**config.mk**
```make
export PLATFORM = asap7
export DESIGN_NAME = cycle_sequencer_flat
export DESIGN_NICKNAME = d
export VERILOG_FILES = /design/src/rtl/cycle_sequencer_if.sv /design/src/rtl/cycle_sequencer.sv /design/src/flat_wrapper.sv
export SDC_FILE = /design/constraint.sdc
export NUM_CORES = 1
export LEC_CHECK = 0
export BUFFER_PORTS_ARGS = -buffer_cell BUFx4_ASAP7_75t_R
export CAP_MARGIN = 20
export CORE_MARGIN = 1
export CORE_UTILIZATION = 40
export CORNER = BC
export DETAILED_ROUTE_END_ITERATION = 6
export PLACE_DENSITY_LB_ADDON = 0.05
export SYNTH_ARGS = -nofsm -noshare
export SYNTH_HDL_FRONTEND = slang
export SYNTH_SLANG_ARGS = --single-unit
```
**constraint.sdc**
```tcl
# times in ps, capacitances in fF
create_clock -name CLK -period 142 [get_ports CLK]
set_input_delay 28.4 -clock CLK [delete_from_list [all_inputs] [get_ports CLK]]
set_output_delay 28.4 -clock CLK [all_outputs]
set_load 5 [all_outputs]
```
**src/rtl/cycle_sequencer_if.sv**
```systemverilog
// Sequencer bus: memory/decoder requests in, phase counter, opcode latch and mode flags out.
interface cycle_sequencer_if;
    logic [7:0] DataBus;
    logic       Wait;
    logic       P2_Set_CM1;
    logic       P2_Set_CMR;
    logic       P2_Reset_ITABLE;
    logic       PR_Reset_XPT;
    logic [3:0] XPT;
    logic [3:0] notXPT;
    logic [7:0] ITABLE;
    logic [7:0] notITABLE;
    logic       enable;
    logic       Mode_M1;
    logic       Mode_MR;
    logic       XPT_Overrun;

    // master: memory + decoder side driving requests
    modport master (
        output DataBus, Wait, P2_Set_CM1, P2_Set_CMR, P2_Reset_ITABLE, PR_Reset_XPT,
        input  XPT, notXPT, ITABLE, notITABLE, enable, Mode_M1, Mode_MR, XPT_Overrun
    );

    modport slave (
        input  DataBus, Wait, P2_Set_CM1, P2_Set_CMR, P2_Reset_ITABLE, PR_Reset_XPT,
        output XPT, notXPT, ITABLE, notITABLE, enable, Mode_M1, Mode_MR, XPT_Overrun
    );
endinterface

```
**src/rtl/cycle_sequencer.sv**
```systemverilog
// Machine-cycle sequencer (M1 fetch / EXEC / MR refresh); Wait honoured only with CYCLE_SEQUENCER_WAIT_EN.
// Latency: opcode latched 2 cycles after entering M1; decoder requests act on the next edge.
// Backpressure: Wait stalls XPT, ITABLE and state; decoder requests still take effect.
module cycle_sequencer (
    input  logic               CLK,
    input  logic               RESET,
    cycle_sequencer_if.slave   bus
);
    typedef enum logic [1:0] {ST_M1, ST_EXEC, ST_MR} state_t;

    state_t     state, state_nxt;
    logic [3:0] xpt, xpt_nxt;
    logic [7:0] itable, itable_nxt;
    logic       ovr, ovr_nxt;
    logic       stall;
    logic       exec_req;

`ifdef CYCLE_SEQUENCER_WAIT_EN
    assign stall = bus.Wait;
`else
    logic unused_wait;
    assign unused_wait = bus.Wait;
    assign stall       = 1'b0;
`endif

    always_ff @(posedge CLK) begin
        if (RESET) begin
            state  <= ST_M1;
            xpt    <= 4'd0;
            itable <= 8'h00;
            ovr    <= 1'b0;
        end else begin
            state  <= state_nxt;
            xpt    <= xpt_nxt;
            itable <= itable_nxt;
            ovr    <= ovr_nxt;
        end
    end

    assign exec_req = bus.P2_Set_CM1 | bus.P2_Set_CMR | bus.P2_Reset_ITABLE | bus.PR_Reset_XPT;

    always_comb begin
        state_nxt  = state;
        xpt_nxt    = xpt;
        itable_nxt = itable;
        ovr_nxt    = ovr;
        case (state)
            ST_M1: begin
                if (!stall) begin
                    if (xpt == 4'd1) begin
                        itable_nxt = bus.DataBus;
                        xpt_nxt    = 4'd2;
                        state_nxt  = ST_EXEC;
                    end else begin
                        xpt_nxt = 4'd1;
                    end
                end
            end
            ST_MR: begin
                if (!stall) begin
                    if (xpt == 4'd1) begin
                        xpt_nxt   = 4'd0;
                        state_nxt = ST_M1;
                    end else begin
                        xpt_nxt = 4'd1;
                    end
                end
            end
            ST_EXEC: begin
                // Requests bypass the stall; any request suppresses the normal count step.
                if (bus.P2_Reset_ITABLE) itable_nxt = 8'h00;
                if (bus.PR_Reset_XPT)    xpt_nxt    = 4'd0;
                if (bus.P2_Set_CM1) begin
                    state_nxt = ST_M1;
                    xpt_nxt   = 4'd0;
                end else if (bus.P2_Set_CMR) begin
                    state_nxt = ST_MR;
                    xpt_nxt   = 4'd0;
                end
                if (!exec_req && !stall) begin
                    if (xpt == 4'd15) ovr_nxt = 1'b1;
                    else              xpt_nxt = xpt + 4'd1;
                end
            end
            default: begin
                state_nxt = ST_M1;
                xpt_nxt   = 4'd0;
            end
        endcase
    end

    assign bus.XPT         = xpt;
    assign bus.notXPT      = ~xpt;
    assign bus.ITABLE      = itable;
    assign bus.notITABLE   = ~itable;
    assign bus.enable      = (state == ST_EXEC);
    assign bus.Mode_M1     = (state == ST_M1);
    assign bus.Mode_MR     = (state == ST_MR);
    assign bus.XPT_Overrun = ovr;
endmodule

```
**src/flat_wrapper.sv**
```systemverilog
// flat-port wrapper written by rule: the top's interface ports become plain ports
module cycle_sequencer_flat 
  (CLK, RESET, bus_DataBus, bus_Wait, bus_P2_Set_CM1, bus_P2_Set_CMR, bus_P2_Reset_ITABLE, bus_PR_Reset_XPT, bus_XPT, bus_notXPT, bus_ITABLE, bus_notITABLE, bus_enable, bus_Mode_M1, bus_Mode_MR, bus_XPT_Overrun);
  cycle_sequencer_if bus_i ();
  input  logic CLK;
  input  logic RESET;
  input wire logic [$bits(bus_i.DataBus)-1:0] bus_DataBus;
  input wire logic [$bits(bus_i.Wait)-1:0] bus_Wait;
  input wire logic [$bits(bus_i.P2_Set_CM1)-1:0] bus_P2_Set_CM1;
  input wire logic [$bits(bus_i.P2_Set_CMR)-1:0] bus_P2_Set_CMR;
  input wire logic [$bits(bus_i.P2_Reset_ITABLE)-1:0] bus_P2_Reset_ITABLE;
  input wire logic [$bits(bus_i.PR_Reset_XPT)-1:0] bus_PR_Reset_XPT;
  output wire logic [$bits(bus_i.XPT)-1:0] bus_XPT;
  output wire logic [$bits(bus_i.notXPT)-1:0] bus_notXPT;
  output wire logic [$bits(bus_i.ITABLE)-1:0] bus_ITABLE;
  output wire logic [$bits(bus_i.notITABLE)-1:0] bus_notITABLE;
  output wire logic [$bits(bus_i.enable)-1:0] bus_enable;
  output wire logic [$bits(bus_i.Mode_M1)-1:0] bus_Mode_M1;
  output wire logic [$bits(bus_i.Mode_MR)-1:0] bus_Mode_MR;
  output wire logic [$bits(bus_i.XPT_Overrun)-1:0] bus_XPT_Overrun;
  assign bus_i.DataBus = bus_DataBus;
  assign bus_i.Wait = bus_Wait;
  assign bus_i.P2_Set_CM1 = bus_P2_Set_CM1;
  assign bus_i.P2_Set_CMR = bus_P2_Set_CMR;
  assign bus_i.P2_Reset_ITABLE = bus_P2_Reset_ITABLE;
  assign bus_i.PR_Reset_XPT = bus_PR_Reset_XPT;
  assign bus_XPT = bus_i.XPT;
  assign bus_notXPT = bus_i.notXPT;
  assign bus_ITABLE = bus_i.ITABLE;
  assign bus_notITABLE = bus_i.notITABLE;
  assign bus_enable = bus_i.enable;
  assign bus_Mode_M1 = bus_i.Mode_M1;
  assign bus_Mode_MR = bus_i.Mode_MR;
  assign bus_XPT_Overrun = bus_i.XPT_Overrun;
  cycle_sequencer u_core (.CLK(CLK), .RESET(RESET), .bus(bus_i));
endmodule
```
==> results_dict.tcl, run 1 <==
set metrics [dict create \
    yosysSeqAreaShare 0.376 \
    cp-start-kind "flip-flop" \
    whs_path_depth 3 \
    finalSetupViolations 21 \
    yosysUniqueCellTypes 23 \
    nets 186 \
    rows 19 \
    ant_nets 0 \
    postPlaceCellArea_um2 18.2 \
    internal-power_uw 349 \
    switching_power_uw 183 \
    worst-path-max-fanout 3 \
    drt-initial-drc-count 20 \
    crit_chain "BUFx3 -> BUFx6f -> BUFx6f -> OR4x2 -> OR4x1 -> OAI21x1" \
    design_area_um2 21.4 \
    cts_root_buffer "BUFx2" \
    swShare 0.344 \
    synthTopCellsByArea "DFFHQNx1 (38%), OR3x1 (9.8%), AOI21x1 (9.0%), INVx1 (7.5%), NAND2x1 (6.0%)" \
    cts_sinks 15 \
    worst_pin_slew_ps 25.8 \
    track_usage 0.0783 \
    cp_common_cell "BUFx6f" \
    relSlewSlack 0.919 \
    synth_area_um2 11.6 \
    holdWs_ps 14.2 \
    violations "setup timing" \
    ioPinCount 43 \
    hold_buffers 0 \
    syn-mean-instance-area_um2 0.124 \
    slew_viol_final 0 \
    globalplace.congestion 0.476 \
    min_period_ps 160 \
    hold_path.class "primary input to flip-flop" \
    r2r_cells 6 \
    worst_slack_ps -17.8 \
    dp_hpwl_um 223 \
    wl_m3_um 155 \
    grt_max_degree 13 \
    combPwrFrac 0.469 \
    die_width_um 7.39 \
    endpoint_kind "flip-flop" \
    dieArea_um2 54.7 \
    cpPeakStageDelay_ps 40 \
    dieHeight_um 7.39 \
    topRoutingLayerUsed "M5" \
    drc 0 \
    h-tree-depth 1 \
    synthFlopType "DFFHQNx1" \
    diodes 0 \
    grt_pass1_wl_um 510 \
    p_leak_nw 18.0 \
    cts_tree "done" \
    finClkSkew_ps 2.56 \
    vdd_ir_drop_max_uv 10600 \
    fmax_mhz 6260 \
    cts_buffer_depth 2 \
    path_depth 6 \
    hold_viol 0 \
    synth_most_common_cell "INVx1" \
    power.density_nw_per_um2 24900 \
    first_global_vias 1179 \
    num_vias 1218 \
    area_delta_synth_final_pct 83.6 \
    critPathRequiredTime_ps 166 \
    syn_nets 109 \
    crit_arrival_ps 184 \
    power_uw 532 \
    m2Wirelength_um 127 \
    portBuffers 41 \
    clk_pin_slew_ps 22 \
    cap_violations 0 \
    async_flop_share 0 \
    initial_utilization 0.424 \
    synth_cells 94 \
    cts_buffers 3 \
    layout-drive-gt1-share 0.559 \
    critPathBufInv 3 \
    p_clk_frac 0.175 \
    wl_m4_um 33 \
    coreArea_um2 27.4 \
    synth_commonest_cells "INVx1 (20), DFFHQNx1 (15), OR3x1 (13), AOI21x1 (9), NAND2x1 (8)" \
    yosysTopAreaCellShare 0.376 \
    yosysWarnings 1 \
    seqPwrFrac 0.356 \
    dr.pass1.iters 2 \
    grt_overflow_total 0 \
    insertion_delay_ps 33 \
    critical_path.top_delay_family "simple AND/OR/NAND/NOR gates" \
    worst-setup-path-type "flip-flop to flip-flop" \
    vias_per_cell 5.86 \
    yosysTopAreaCell "DFFHQNx1" \
    crit_path_top_delay_cell "DFFHQNx1" \
    wirelength_um 339 \
    fill_cells 143 \
    wl_per_cell_um 1.63 \
    status "finished with violations" \
    synth-seq-cells 15 \
    fin_crit_sh 1.13 \
    preCtsSetupSlack_ps -14.3 \
    rsz0062_at_grt "yes" \
]
worst paths after layout:
kind         slack, ps                                start                                   to
min reg2reg         36  u_core.bus.XPT_Overrun$_SDFFE_PP0P_  u_core.bus.XPT_Overrun$_SDFFE_PP0P_
min                 14                       bus_DataBus[5]    u_core.bus.ITABLE[5]$_SDFFE_PP0P_
max                -18         u_core.state[0]$_SDFFE_PP0P_  u_core.bus.XPT_Overrun$_SDFFE_PP0P_
max reg2reg        -18         u_core.state[0]$_SDFFE_PP0P_  u_core.bus.XPT_Overrun$_SDFFE_PP0P_
layer usage:
layer	vias up	GRT usage
M1	468	-
M2	630	0.154
M3	92	0.156
M4	28	0.0359
M5	0	0.0400
M6	0	0
M7	-	0
worst min-delay path: cells and delay by family:
family | cells | cell delay [ps]
AND/OR/NAND/NOR | 1 | 9
buffers and inverters | 1 | 16
AO/OA/AOI/OAI | 1 | 7
logic make-up (layout without fill, tap and decap cells):
group / count (synthesis) / count (layout) / synth area share
AND/OR/NAND/NOR: 37 / 37 / 0.317
buffers and inverters: 23 / 99 / 0.109
AO/OA/AOI/OAI: 19 / 19 / 0.198
flip-flops: 15 / 15 / 0.376
metrics by stage:
| step | std cells | TNS (ps) | util |
|---|---|---|---|
| after floorplan | 94 | -183 | - |
| after global placement | 186 | -76.3 | 0.665 |
| after detailed placement | 186 | -84.3 | 0.665 |
| after CTS | 206 | -183 | 0.767 |
| after global routing | 208 | -286 | 0.779 |
| final | 208 | -202 | 0.779 |
state kept, by name, summed over array words and instances, names as in the netlist:
register                cells
u_core.bus.XPT_Overrun      1
u_core.bus.XPT              4
u_core.bus.ITABLE           8
u_core.state                2
what timing repair did:
item | 4_1_cts | 5_1_grt
gates resized for setup | 39 | 6
cloned | 1 | 0
setup buffers | 15 | 2
pin swaps | 7 | 2
setup endpoints to repair | 19 | 25
power by group through the flow:
stage          clock [mW]  sequential [mW]  combinational, mW
6_report           0.0928            0.189              0.250
2_1_floorplan           0            0.217             0.0993
5_1_grt            0.0985            0.190              0.256
4_1_cts            0.0924            0.189              0.245
3_5_place_dp            0            0.197              0.199
3_3_place_gp            0            0.196              0.198
cells in the final DEF (no fill, tap or decap), types with 3 or more instances in the layout:
| cell type | instances |
|---|---|
| BUFx6f | 24 |
| INVx4 | 4 |
| BUFx2 | 4 |
| AOI21x1 | 9 |
| NAND2x1 | 8 |
| BUFx4 | 30 |
| OR3x1 | 13 |
| DFFHQNx1 | 11 |
| AND2x4 | 4 |
| OR4x1 | 3 |
| INVx1 | 16 |
| DFFHQNx2 | 4 |
| BUFx3 | 20 |
final cells by class:
class	count	area, um2	share of cell area
repair buffers	74	8.31	0.389
multi-input cells	56	6.11	0.286
flip-flops and latches	15	4.43	0.208
inverters	21	1.11	0.0519
well taps	38	1.11	0.0519
clock buffers	4	0.292	0.0137
Power figures use the tool's default switching activity.
==> inputs of run 2 (changes only) <==
Clock period 142 ps to 200 ps, I/O delays scaled along.
==> results_dict.tcl, run 2 (synthesis gave the netlist of run 1 again) <==
set metrics [dict create \
    status "completed" \
    seqPwrFrac 0.385 \
    globalplace.congestion 0.481 \
    cp-start-kind "flip-flop" \
    internal-power_uw 237 \
    cts_setup_buffers 0 \
    ant_nets 0 \
    portBuffers 41 \
    initial_utilization 0.424 \
    crit_chain "INVx1 -> AND2x2 -> BUFx4" \
    r2r_setup_slack_ps 35 \
    endpoint_kind "output pin" \
    placedCellCount 172 \
    swShare 0.330 \
    postPlaceCellArea_um2 16.7 \
    drc 0 \
    rsz0062_at_grt "no" \
    layout-drive-gt1-share 0.399 \
    finClkSkew_ps 2.04 \
    vias_per_cell 5.53 \
    mostFrequentLayoutCell "BUFx4" \
    cts_sinks 15 \
    p_leak_nw 11.6 \
    fmax_mhz 5380 \
    cts_buffers 3 \
    worst-path-max-fanout 6 \
    whs_path_depth 2 \
    fill_cells 166 \
    wl_per_cell_um 1.37 \
    min_period_ps 186 \
    worst-setup-path-type "flip-flop to output pin" \
    track_usage 0.0578 \
    cts_buffer_depth 2 \
    hold_viol 0 \
    cap_violations 0 \
    finalSetupViolations 0 \
    p_clk_frac 0.265 \
    holdWs_ps 25.9 \
    coreArea_um2 27.4 \
    finalSetupTns_ps 0 \
    dieHeight_um 7.39 \
    insertion_delay_ps 32 \
    slew_viol_final 0 \
    grt_pass1_wl_um 395 \
    relSlewSlack 0.812 \
    h-tree-depth 1 \
    drt-initial-drc-count 26 \
    crit_arrival_ps 146 \
    worst_pin_slew_ps 60.3 \
    ioPinCount 43 \
    critPathRequiredTime_ps 160 \
    dp_hpwl_um 194 \
    rows 19 \
    dieArea_um2 54.7 \
    grt_overflow_total 0 \
    nets 154 \
    cts_tree "done" \
    wirelength_um 241 \
    power.density_nw_per_um2 20600 \
    switching_power_uw 116 \
    hold_path.class "primary input to flip-flop" \
    num_vias 974 \
    hold_buffers 0 \
    crit_path_top_delay_cell "DFFHQNx1" \
    power_uw 353 \
    grt_max_degree 18 \
    multi_input_area_um2 5.99 \
    regArea_um2 4.37 \
    clk_pin_slew_ps 21 \
    area_delta_synth_final_pct 47.2 \
    fin_crit_sh 0.929 \
    design_area_um2 17.1 \
    post_cts_resized 0 \
    largest_register_ffs 8 \
    dr.pass1.iters 2 \
    diodes 0 \
    die_width_um 7.39 \
    vdd_ir_drop_max_uv 8310 \
    final_cell_mix "BUFx4 (41), INVx1 (20), DFFHQNx1 (15)" \
    first_global_vias 965 \
    stdcell_count 176 \
    r2r_cells 4 \
    cpPeakStageDelay_ps 52 \
    combPwrFrac 0.350 \
    cts_root_buffer "BUFx2" \
]
run 2: worst max-delay path, delay by kind of cell, from the launching register on:
kind                   cells  cell delay [ps]
DFF                        1               52
buffers and inverters      2               41
and+or+nand+nor            1               20
run 2: metal layers:
layer | track usage | routed length [um] | up-vias
M5 | 0.0310 | 19 | 0
M1 | - | - | 404
M2 | 0.122 | 93 | 478
M3 | 0.102 | 100 | 64
M7 | 0 | 0 | -
M6 | 0 | 0 | 0
M4 | 0.0327 | 26 | 28
run 2: power groups by stage:
stage          clock network [mW]  registers [mW]  logic (mW)
2_1_floorplan                   0           0.153      0.0703
3_3_place_gp                    0           0.140       0.124
3_5_place_dp                    0           0.140       0.124
4_1_cts                    0.0945           0.136       0.125
5_1_grt                    0.0976           0.136       0.128
6_report                   0.0937           0.136       0.123
run 2: worst paths after layout:
kind / start / endpoint
max: u_core.state[0]$_SDFFE_PP0P_ / bus_enable
min reg2reg: u_core.bus.XPT_Overrun$_SDFFE_PP0P_ / u_core.bus.XPT_Overrun$_SDFFE_PP0P_
min: RESET / u_core.state[1]$_SDFFE_PP0P_
max reg2reg: u_core.state[0]$_SDFFE_PP0P_ / u_core.state[0]$_SDFFE_PP0P_
run 2: layout make-up:
cell class	instances	share of cell area
clock buffer	4	0.0264
timing repair buffer	42	0.249
tap	38	0.0647
inverter	21	0.0545
sequential	15	0.255
multi-input combinational	56	0.350
run 2: per-stage QoR:
stage,utilization,setup slack [ps]
after floorplan,-,16.5
after global placement,0.608,25.3
after detailed placement,0.608,25.0
after CTS,0.625,14.7
after global routing,0.625,9.21
final,0.625,14.2
